File: config.mk
export PLATFORM = ihp-sg13g2
export DESIGN_NAME = afe_responder_flat
export DESIGN_NICKNAME = d
export VERILOG_FILES = /design/src/rtl/afe_responder_if.sv /design/src/rtl/afe_responder.sv /design/src/flat_wrapper.sv
export SDC_FILE = /design/constraint.sdc
export NUM_CORES = 1
export LEC_CHECK = 0
export BUFFER_PORTS_ARGS = -buffer_cell sg13g2_buf_2
export CAP_MARGIN = 10
export CELL_PAD_IN_SITES_DETAIL_PLACEMENT = 0
export CELL_PAD_IN_SITES_GLOBAL_PLACEMENT = 1
export CORE_UTILIZATION = 38
export DETAILED_ROUTE_END_ITERATION = 12
export GPL_TIMING_DRIVEN = 0
export PLACE_DENSITY_LB_ADDON = 0.1
export SETUP_SLACK_MARGIN = 0.3
export SLEW_MARGIN = 10
export SYNTH_ARGS = -nofsm -noshare
export SYNTH_HDL_FRONTEND = slang
export SYNTH_SLANG_ARGS = --single-unit
File: constraint.sdc
create_clock -name clk -period 1.4 [get_ports clk]
set_clock_uncertainty 0.15 [all_clocks]
set_input_delay 0.14 -clock clk [delete_from_list [all_inputs] [get_ports clk]]
set_output_delay 0.14 -clock clk [all_outputs]
set_load 0.005 [all_outputs]
File: src/rtl/afe_responder_if.sv
// Controller <-> emulated analog front end signal bundle.
// The controller (master) drives phase codes, switch controls and the code under
// test; the responder (slave) returns the comparator decision and status.
interface afe_responder_if;
  logic [1:0] c1;
  logic [1:0] c2;
  logic [7:0] diode;
  logic       res_n;
  logic       coarse;
  logic [7:0] ib;
  logic [7:0] ibf;
  logic [7:0] target_c;
  logic [7:0] target_f;
  logic       cmp_o;
  logic       phase_err;
  logic [7:0] cmp_count;
  logic [7:0] last_code;

  modport master (
    output c1, c2, diode, res_n, coarse, ib, ibf, target_c, target_f,
    input  cmp_o, phase_err, cmp_count, last_code
  );

  modport slave (
    input  c1, c2, diode, res_n, coarse, ib, ibf, target_c, target_f,
    output cmp_o, phase_err, cmp_count, last_code
  );
endinterface

File: src/rtl/afe_responder.sv
// Emulated analog front end for a bias-search controller.
// Tracks the controller's phase protocol (small/gap/big/gap/hold), checks the
// switch settings on phase entry, and produces a registered comparator decision
// for the code under test against a fixed balance point.
module afe_responder (
  input logic            clk,
  input logic            reset_n,
  afe_responder_if.slave afe
);

  typedef enum logic [2:0] {
    StIdle,
    StSmall,
    StGap1,
    StBig,
    StGap2,
    StHold
  } state_e;

  state_e     state_q, state_d;
  logic       en_q;
  logic       cmp_q, cmp_d;
  logic       err_q, err_d;
  logic [7:0] count_q, count_d;
  logic [7:0] last_q, last_d;

  // Phase-code pair decode
  logic p00, p20, p02, p11;
  // Switch settings required when entering the small and big phases
  logic small_ok, big_ok;

  assign p00 = (afe.c1 == 2'd0) && (afe.c2 == 2'd0);
  assign p20 = (afe.c1 == 2'd2) && (afe.c2 == 2'd0);
  assign p02 = (afe.c1 == 2'd0) && (afe.c2 == 2'd2);
  assign p11 = (afe.c1 == 2'd1) && (afe.c2 == 2'd1);

  assign small_ok = (afe.diode == 8'h01) && afe.res_n;
  assign big_ok   = (afe.diode == 8'hFF) && !afe.res_n;

  logic       error;
  logic       eval;
  logic       bump;
  logic [7:0] sel_code;
  logic [7:0] sel_tgt;

  // Reset release: the first edge after deassertion only arms en_q, so state
  // first moves on the second rising edge.
  always_ff @(posedge clk or negedge reset_n) begin
    if (!reset_n) begin
      en_q <= 1'b0;
    end else begin
      en_q <= 1'b1;
    end
  end

  // Next-state, protocol checking, evaluation and window counting
  always_comb begin
    state_d  = state_q;
    cmp_d    = cmp_q;
    err_d    = err_q;
    count_d  = count_q;
    last_d   = last_q;
    error    = 1'b0;
    eval     = 1'b0;
    bump     = 1'b0;
    sel_code = afe.coarse ? afe.ib : afe.ibf;
    sel_tgt  = afe.coarse ? afe.target_c : afe.target_f;

    case (state_q)
      StIdle: begin
        if (p20) begin
          if (small_ok) state_d = StSmall;
          else          error   = 1'b1;
        end else if (!p00) begin
          error = 1'b1;
        end
      end
      StSmall: begin
        if (p00)       state_d = StGap1;
        else if (!p20) error   = 1'b1;
      end
      StGap1: begin
        if (p02) begin
          if (big_ok) state_d = StBig;
          else        error   = 1'b1;
        end else if (!p00) begin
          error = 1'b1;
        end
      end
      StBig: begin
        if (p00) begin
          state_d = StGap2;
          eval    = 1'b1;
        end else if (!p02) begin
          error = 1'b1;
        end
      end
      StGap2: begin
        if (p11) begin
          state_d = StHold;
          bump    = 1'b1;
        end else if (!p00) begin
          error = 1'b1;
        end
      end
      StHold: begin
        if (p20) begin
          if (small_ok) state_d = StSmall;
          else          error   = 1'b1;
        end else if (!p11) begin
          error = 1'b1;
        end
      end
      default: error = 1'b1;
    endcase

    // An error aborts the window: back to idle with no evaluation or count
    if (error) begin
      state_d = StIdle;
      err_d   = 1'b1;
    end else begin
      if (eval) begin
        cmp_d  = sel_code > sel_tgt;
        last_d = sel_code;
      end
      if (bump) begin
        count_d = count_q + 8'd1;
      end
    end
  end

  // State and output registers; held until reset release has been synchronised
  always_ff @(posedge clk or negedge reset_n) begin
    if (!reset_n) begin
      state_q <= StIdle;
      cmp_q   <= 1'b0;
      err_q   <= 1'b0;
      count_q <= 8'h00;
      last_q  <= 8'h00;
    end else if (en_q) begin
      state_q <= state_d;
      cmp_q   <= cmp_d;
      err_q   <= err_d;
      count_q <= count_d;
      last_q  <= last_d;
    end
  end

  assign afe.cmp_o     = cmp_q;
  assign afe.phase_err = err_q;
  assign afe.cmp_count = count_q;
  assign afe.last_code = last_q;

endmodule

File: src/flat_wrapper.sv
// flat-port wrapper written by rule: the top's interface ports become plain ports
module afe_responder_flat 
  (clk, reset_n, afe_c1, afe_c2, afe_diode, afe_res_n, afe_coarse, afe_ib, afe_ibf, afe_target_c, afe_target_f, afe_cmp_o, afe_phase_err, afe_cmp_count, afe_last_code);
  afe_responder_if afe_i ();
  input logic clk;
  input logic reset_n;
  input wire logic [$bits(afe_i.c1)-1:0] afe_c1;
  input wire logic [$bits(afe_i.c2)-1:0] afe_c2;
  input wire logic [$bits(afe_i.diode)-1:0] afe_diode;
  input wire logic [$bits(afe_i.res_n)-1:0] afe_res_n;
  input wire logic [$bits(afe_i.coarse)-1:0] afe_coarse;
  input wire logic [$bits(afe_i.ib)-1:0] afe_ib;
  input wire logic [$bits(afe_i.ibf)-1:0] afe_ibf;
  input wire logic [$bits(afe_i.target_c)-1:0] afe_target_c;
  input wire logic [$bits(afe_i.target_f)-1:0] afe_target_f;
  output wire logic [$bits(afe_i.cmp_o)-1:0] afe_cmp_o;
  output wire logic [$bits(afe_i.phase_err)-1:0] afe_phase_err;
  output wire logic [$bits(afe_i.cmp_count)-1:0] afe_cmp_count;
  output wire logic [$bits(afe_i.last_code)-1:0] afe_last_code;
  assign afe_i.c1 = afe_c1;
  assign afe_i.c2 = afe_c2;
  assign afe_i.diode = afe_diode;
  assign afe_i.res_n = afe_res_n;
  assign afe_i.coarse = afe_coarse;
  assign afe_i.ib = afe_ib;
  assign afe_i.ibf = afe_ibf;
  assign afe_i.target_c = afe_target_c;
  assign afe_i.target_f = afe_target_f;
  assign afe_cmp_o = afe_i.cmp_o;
  assign afe_phase_err = afe_i.phase_err;
  assign afe_cmp_count = afe_i.cmp_count;
  assign afe_last_code = afe_i.last_code;
  afe_responder u_core (.clk(clk), .reset_n(reset_n), .afe(afe_i));
endmodule
==> results.yml, run 1 <==
timing:
  hold_viol_final: 0
  finalMaxSlewViolations: 0
  tns_ns: 0
  drv_fanout: 0
  fmax_mhz: 803
  worst_pin_slew_ns: 0.240
  rsz0062_at_grt: "yes"
  min_period_over_period: 0.890
  min_period_ns: 1.25
  max_slew_margin: 0.904
  finalSetupViolations: 0
  holdWs_ns: 0.0543
power:
  p_per_area_nw_per_um2: 334
  p_leak_nw: 223
  ir_drop_mv: 1.60
cts:
  holdBufCountCts: 0
  cts_htree_levels: 2
  clockBufferDepth: 2
  cts_tree: "done"
  clk_pin_slew_ns: 0.04
  root_buffer: "buf_4"
  clk_latency_ns: 0.19
  clkSinkCount: 22
  tritoncts.num_buffers: 5
setup_path:
  r2r-start: "u_core.state_q[2]"
  crit_path_start: "u_core.state_q[2]"
  critical_path.endpoint_type: "register"
  reg2reg_to: "u_core.afe.phase_err"
  worstPathRequired_ns: 1.33
  arrival_ns: 1.17
  reg2reg_depth: 7
  crit_end: "u_core.afe.phase_err"
  crit_fanout: 5
  r2r_slack_ns: 0.15
  critical_path_class: "reg -> reg"
  critPathLaunchType: "register"
routing:
  num_vias: 1648
  drtIter0Drc: 76
  wl_per_cell_um: 21.7
  finalWirelength_um: 6410
  firstDrtPassIters: 4
  vias_per_cell: 5.57
  drt.antenna.violating_nets: 0
  route.detailed.drc: 0
floorplan:
  die_w_um: 120
  initial_core_util: 0.391
  tapCellCount: 0
  fp.coreArea_um2: 7070
  die_area_um2: 14500
  num_rows: 22
  die_h_um: 120
  pin_count: 66
global_route:
  grt_pass1_wl_um: 10100
  grt_use_total: 0.0613
  grt_pass1_vias: 1725
  grt_max_degree: 9
  overflow: 0
  grt_antenna_before_repair: 0
synth:
  synth_area_leaders: "dfrbpq_1 (39%), a21oi_1 (6.2%), o21ai_1 (5.3%)"
  synth_cell_types: 32
  syn_inst: 193
  ys_seq_elements: 22
  yosysWarnings: 1
  synthFlopType: "dfrbpq_1"
  syn_nets: 241
  synth_top_area_frac: 0.390
  ys_seq_area_frac: 0.390
  synth_area_per_cell_um2: 14.3
  post-synth-top-area-cell: "dfrbpq_1"
  syn-cell-area_um2: 2760
status:
  status: "completed"
flow_run:
  max_cap_violations: 0
finish:
  layout.nets: 343
  final_cell_mix: "buf_2 (72), buf_1 (21), dfrbpq_1 (19)"
  syn_to_final_growth_pct: 40.1
  layout_commonest_cell: "buf_2"
  finish.utilization: 0.548
  fill_cells: 418
  n_antenna_cell: 0
  multi_input_area_um2: 1640
  final-seq-area_um2: 1080
  drive_gt1_frac: 0.361
place:
  gp_congestion: 0.545
  port_buffers: 65
  dpl.hpwl_um: 5040
hold_path:
  worstHoldPathType: "in -> reg"
repair_timing:
item / CTS / global route
setup buffers: 19 / 3
resized for setup: 22 / 4
pin swaps: 8 / 9
endpoints found under the setup margin: 20 / 21
critical path, stage by stage, from the launching register on:
cell,delay (ns)
dfrbpq_2,0.19
buf_8,0.08
nand2b_1,0.09
or4_1,0.16
o21ai_1,0.04
nand3_1,0.13
a21o_1,0.17
a21o_1,0.12
cell families after synthesis:
kind of cell              after synthesis  share of synthesized area
buffers and inverters                  17                     0.0388
other                                   1                    0.00263
and+or+nand+nor                        90                      0.302
xor gates and xnor gates               10                     0.0526
DFF                                    22                      0.390
AOI/OAI and AO/OA                      46                      0.167
muxes                                   7                     0.0467
cells in the mapped netlist (5+ instances only):
cell and instances:
nor2b_1 8, nor2_1 12, dfrbpq_1 22, nand4_1 5, o21ai_1 16, nand2b_1 14
mux2_1 6, a21oi_1 19, a21o_1 5, inv_1 12, nand2_1 17, nand3_1 11
xnor2_1 6
state kept, by name (all words and copies together), names as in the netlist:
name / cells
u_core.afe.cmp_count: 8
u_core.en_q: 1
u_core.afe.cmp_o: 1
u_core.state_q: 3
u_core.afe.last_code: 8
u_core.afe.phase_err: 1
metrics by stage:
stage	setup WS, ns	power (W)	instances	cell area (um2)
global placement	-0.138	0.00102	258	3430
floorplan	0.129	0.000935	193	2840
finish	0.154	0.00129	296	3870
CTS	0.163	0.00130	293	3830
detailed placement	-0.279	0.00102	266	3480
global route	0.0735	0.00134	296	3870
worst min-delay path by stage:
| stage | cells past startpoint | end | startpoint |
|---|---|---|---|
| 2_1_floorplan | 0 | u_core.afe.cmp_count[0] | reset_n |
| 3_3_place_gp | 1 | u_core.afe.cmp_count[7] | u_core.afe.cmp_count[7] |
| 3_5_place_dp | 1 | u_core.afe.cmp_count[7] | u_core.afe.cmp_count[7] |
| 4_1_cts | 3 | u_core.afe.last_code[4] | afe_ibf[4] |
| 5_1_grt | 3 | u_core.afe.last_code[0] | afe_ibf[0] |
| 6_report | 3 | u_core.afe.last_code[0] | afe_ibf[0] |
final cells by class:
cell class,instances,share of cell area
tie cells,1,0.00188
repair buffers,95,0.236
inverters,14,0.0244
plain buffers,3,0.0103
multi-input cells,153,0.424
clock buffers,6,0.0206
clock inverters,2,0.00281
flip-flops and latches,22,0.280
power breakdown:
group	total, W	internal, W	switching (W)
Combinational	0.000164	0.0000816	0.0000826
Sequential	0.000849	0.000846	0.00000223
Clock	0.000278	0.000144	0.000134
Total	0.00129	0.00107	0.000219
metal layers:
metal   GRT usage  vias up  wire (um)
Metal3     0.0940       17       2670
Metal5          0        -          0
Metal2      0.159      726       3650
Metal4          0        0         92
Metal1          -      905          -
Power figures use the tool's default switching activity.
==> run 2, diff against run 1 <==
--- a/config.mk
+++ b/config.mk
@@ -9,6 +9,7 @@
 export CAP_MARGIN = 10
 export CELL_PAD_IN_SITES_DETAIL_PLACEMENT = 0
 export CELL_PAD_IN_SITES_GLOBAL_PLACEMENT = 1
+export CORE_MARGIN = 25
 export CORE_UTILIZATION = 38
 export DETAILED_ROUTE_END_ITERATION = 12
 export GPL_TIMING_DRIVEN = 0
==> run 2 against run 1 <==
Net effect:
- combinational power hardly changed
- via count is 4.1% lower
- cell count is 0.68% lower
- cell area is 1.3% higher
- clock-buffer cell count is 1 lower
- clock power is 5% lower
- critical path type unchanged
- critical endpoint is now u_core.afe.cmp_count[7]
- largest cell class unchanged
- largest power group unchanged
==> results.yml, run 2 (synthesized netlist as in run 1, its figures left out) <==
place:
  port_buffers: 65
  gp_congestion: 0.530
  dpl.hpwl_um: 5660
routing:
  vias_per_cell: 5.37
  finalWirelength_um: 7000
  wl_per_cell_um: 23.8
  num_vias: 1580
  firstDrtPassIters: 4
  route.detailed.drc: 0
  drt.antenna.violating_nets: 0
  drtIter0Drc: 131
cts:
  clockBufferDepth: 2
  clk_pin_slew_ns: 0.04
  cts_htree_levels: 2
  holdBufCountCts: 0
  cts_tree: "done"
  tritoncts.num_buffers: 5
  clkSinkCount: 22
  root_buffer: "buf_4"
  clk_latency_ns: 0.19
setup_path:
  critical_path.endpoint_type: "register"
  path_buf_inv: 2
  cp_slowest_cell: "and4_2"
  arrival_ns: 1.17
  reg2reg_to: "u_core.afe.cmp_count[7]"
  slowest_delay_ns: 0.24
  reg2reg_depth: 6
  critical_path_class: "reg -> reg"
  r2r_slack_ns: 0.15
  critPathLaunchType: "register"
  worstPathRequired_ns: 1.32
  path_delay_family: "simple AND/OR/NAND/NOR gates"
  path_cells: "buf_2 -> buf_8 -> nor4_2 -> and4_2 -> nand4_1 -> xnor2_1"
  r2r-start: "u_core.state_q[0]"
  crit_fanout: 4
global_route:
  grt_antenna_before_repair: 0
  overflow: 0
  grt_pass1_wl_um: 10800
  grt_pass1_vias: 1706
  grt_max_degree: 9
  grt_use_total: 0.0538
finish:
  n_antenna_cell: 0
  layout.nets: 342
  final_cell_mix: "buf_2 (69), buf_1 (21), dfrbpq_1 (20)"
  drive_gt1_frac: 0.354
  finish.utilization: 0.558
  layout_commonest_cell: "buf_2"
  syn_to_final_growth_pct: 41.9
power:
  fin_total_pwr_w: 0.00128
  p_per_area_nw_per_um2: 326
  p_leak_nw: 218
  ir_drop_mv: 2.70
status:
  status: "completed"
hold_path:
  hold_path_end: "u_core.afe.last_code[4]"
  hp-start: "afe_ibf[4]"
  worstHoldPathType: "in -> reg"
  whs_path_depth: 3
timing:
  finalSetupViolations: 0
  min_period_ns: 1.25
  hold_viol_final: 0
  finalMaxSlewViolations: 0
  rsz0062_at_grt: "yes"
  fmax_mhz: 798
  min_period_over_period: 0.896
  max_slew_margin: 0.907
  worst_pin_slew_ns: 0.233
  drv_fanout: 0
flow_run:
  max_cap_violations: 0
floorplan:
  die_h_um: 135
  pin_count: 66
  initial_core_util: 0.393
  fp.coreArea_um2: 7030
  num_rows: 22
  die_w_um: 135
  tapCellCount: 0
  die_area_um2: 18300
run 2: cell types whose count changed in the layout (fill, tap and decap cells not counted), sizes merged:
cell and change:
buf -2
run 2: worst min-delay path, stage by stage:
cell     delay (ns)
buf_2          0.07
a21oi_1        0.09
a21oi_1        0.06
run 2: how the worst max path moves through the flow:
| stage | from | end | slack, ns | cells past startpoint |
|---|---|---|---|---|
| floorplan | afe_c2[1] | u_core.afe.cmp_count[7] | 0.13 | 6 |
| global placement | afe_c2[1] | u_core.afe.cmp_count[7] | -0.15 | 7 |
| detailed placement | afe_c2[1] | u_core.afe.last_code[4] | -0.29 | 10 |
| CTS | u_core.state_q[0] | u_core.afe.cmp_count[7] | 0.14 | 6 |
| global route | u_core.state_q[2] | u_core.state_q[0] | 0.04 | 7 |
| finish | u_core.state_q[0] | u_core.afe.cmp_count[7] | 0.15 | 6 |
run 2: what timing repair did:
action | in CTS | in global routing
resized for setup | 21 | 6
endpoints found under the setup margin | 20 | 21
pin swaps | 8 | 6
setup buffers | 19 | 1
run 2: metal layers:
layer | wire, um | part of all wire | up-vias | GRT usage
Metal4 | 95 | 0.014 | 0 | 0
Metal3 | 2760 | 0.39 | 21 | 0.0754
Metal2 | 4140 | 0.59 | 662 | 0.148
Metal5 | 0 | 0 | - | 0
Metal1 | - | - | 897 | -
run 2: cell type report:
type,instances,area [um2]
fill,415,3110
multi-input combinational,153,1640
sequential,22,1080
timing repair buffer,94,947
inverter,14,94.3
clock buffer,5,72.6
buffer,3,61.7
clock inverter,2,10.9
tie,1,7.26
run 2: power by group:
group	internal, W	total (W)	switching [W]
sequential	0.000846	0.000848	0.00000201
clock	0.000136	0.000265	0.000129
combinational	0.0000814	0.000164	0.0000829
run 2: per-stage QoR:
step	instance area, um2	setup TNS (ns)	hold WS, ns	std cells	setup WS, ns
floorplan	2840	0	0.0870	193	0.129
global placement	3430	-0.424	0.119	258	-0.145
detailed placement	3490	-2.27	0.127	267	-0.286
CTS	3880	0	0.0471	293	0.139
global route	3920	0	0.0620	294	0.0432
finish	3920	0	0.0453	294	0.146
==> run 3, diff against run 2 <==
--- a/config.mk
+++ b/config.mk
@@ -14,6 +14,7 @@
 export DETAILED_ROUTE_END_ITERATION = 12
 export GPL_TIMING_DRIVEN = 0
 export PLACE_DENSITY_LB_ADDON = 0.1
+export RECOVER_POWER = 100
 export SETUP_SLACK_MARGIN = 0.3
 export SLEW_MARGIN = 10
 export SYNTH_ARGS = -nofsm -noshare
==> run 3 against run 2 <==
Net effect:
- via count is 0.89% lower
- clock-buffer cell count did not move
- combinational power about the same
- power about the same
- non-clock buffer count is the same
- global-route usage unchanged
- cell area shrank 1.3%
- register-to-register slack lost 0.02 ns
- routed wire length is 0.36% lower
- maximum frequency shrank 1.7%
- die area did not move
- largest cell class unchanged
==> results.yml, run 3 (synthesized netlist as in run 1, its figures left out) <==
setup_path:
  worstPathRequired_ns: 1.32
  arrival_ns: 1.20
  r2r_slack_ns: 0.12
  reg2reg_depth: 10
  critPathLaunchType: "register"
  crit_end: "u_core.state_q[1]"
  crit_fanout: 3
  crit_path_start: "u_core.state_q[0]"
  r2r-start: "u_core.state_q[0]"
  critical_path_class: "reg -> reg"
  critical_path.endpoint_type: "register"
  reg2reg_to: "u_core.state_q[1]"
power:
  seq_power_share: 0.664
  p_sw_w: 0.000215
  power.internal_w: 0.00106
  ir_drop_mv: 5.96
  p_leak_nw: 219
  p_clk_frac: 0.208
  combPwrFrac: 0.128
  p_per_area_nw_per_um2: 330
  p_sw_frac: 0.168
  fin_total_pwr_w: 0.00128
global_route:
  grt_use_total: 0.0538
  grt_pass1_vias: 1706
  grt_pass1_wl_um: 10800
  grt_antenna_before_repair: 0
  overflow: 0
  grt_max_degree: 9
timing:
  worst_pin_slew_ns: 0.232
  rsz0062_at_grt: "yes"
  hold_viol_final: 0
  finalSetupViolations: 0
  max_slew_margin: 0.907
  holdWs_ns: 0.0477
  fmax_mhz: 784
  finalMaxSlewViolations: 0
  min_period_over_period: 0.911
  drv_fanout: 0
  min_period_ns: 1.28
finish:
  final_cells: 294
  layout.nets: 342
  layout_commonest_cell: "buf_2"
  n_antenna_cell: 0
  fill_cells: 423
  syn_to_final_growth_pct: 40.0
  final_cell_mix: "buf_2 (49), buf_1 (41), dfrbpq_1 (21)"
  drive_gt1_frac: 0.269
place:
  place_inst: 267
  dpl.hpwl_um: 5660
  gp_congestion: 0.530
  port_buffers: 65
hold_path:
  worstHoldPathType: "in -> reg"
  whs_path_depth: 3
floorplan:
  tapCellCount: 0
  die_h_um: 135
  fp.coreArea_um2: 7030
  die_area_um2: 18300
  initial_core_util: 0.393
  num_rows: 22
  pin_count: 66
  die_w_um: 135
routing:
  firstDrtPassIters: 4
  vias_per_cell: 5.33
  drt.antenna.violating_nets: 0
  drtIter0Drc: 123
  finalWirelength_um: 6970
  num_vias: 1566
  route.detailed.drc: 0
  wl_per_cell_um: 23.7
cts:
  cts_htree_levels: 2
  clk_pin_slew_ns: 0.04
  clk_latency_ns: 0.19
  clockBufferDepth: 2
  clkSinkCount: 22
  root_buffer: "buf_4"
  tritoncts.num_buffers: 5
  cts_tree: "done"
  holdBufCountCts: 0
status:
  status: "completed"
flow_run:
  max_cap_violations: 0
run 3: worst min-delay path by stage:
| stage | startpoint | endpoint | slack [ns] |
|---|---|---|---|
| floorplan | reset_n | u_core.afe.cmp_count[0] | 0.09 |
| global placement | u_core.afe.cmp_count[7] | u_core.afe.cmp_count[7] | 0.12 |
| detailed placement | u_core.afe.cmp_count[6] | u_core.afe.cmp_count[6] | 0.13 |
| CTS | afe_ibf[4] | u_core.afe.last_code[4] | 0.05 |
| global route | afe_ibf[4] | u_core.afe.last_code[4] | 0.06 |
| finish | afe_ibf[4] | u_core.afe.last_code[4] | 0.05 |
run 3: cell type report:
class                      count  area (um2)  area share
buffer                         3        61.7      0.0160
clock buffer                   5        72.6      0.0188
clock inverter                 2        10.9     0.00282
inverter                      14        94.3      0.0244
multi-input combinational    153        1630       0.421
sequential                    22        1080       0.279
tie                            1        7.26     0.00188
timing repair buffer          94         911       0.236
run 3: what timing repair did:
| action | in CTS | in global routing |
|---|---|---|
| gates resized for setup | 21 | 6 |
| setup buffers | 19 | 1 |
| pin swaps | 8 | 6 |
| endpoints found under the setup margin | 20 | 21 |
run 3: metal layers:
metal	track usage	vias to the layer above	wire, um
Metal5	0	-	0
Metal4	0	0	91
Metal3	0.0754	19	2750
Metal2	0.148	649	4130
Metal1	-	898	-
run 3: stage by stage:
step	setup WS [ns]	util	setup TNS [ns]	area, um2
global route	0.0303	0.550	0	3870
detailed placement	-0.286	0.497	-2.27	3490
floorplan	0.129	-	0	2840
finish	0.124	0.550	0	3870
global placement	-0.145	0.488	-0.424	3430
CTS	0.139	0.552	0	3880
run 3: critical path: stages, from the launching register on:
cell and delay (ns):
dfrbpq_1 0.17, buf_2 0.08, buf_8 0.07, and3_1 0.12
nand2_1 0.10, buf_1 0.09, buf_1 0.07, buf_1 0.07
buf_1 0.07, nor3_2 0.08, a21o_1 0.09
run 3: power by group through the flow:
| stage | Clock (W) | Combinational [W] | Sequential, W |
|---|---|---|---|
| final | 0.000266 | 0.000164 | 0.000848 |
| after floorplan | 0 | 0.0000767 | 0.000859 |
| after CTS | 0.000274 | 0.000164 | 0.000848 |
| after detailed placement | 0 | 0.000161 | 0.000858 |
| after global routing | 0.000293 | 0.000183 | 0.000847 |
| after global placement | 0 | 0.000158 | 0.000858 |
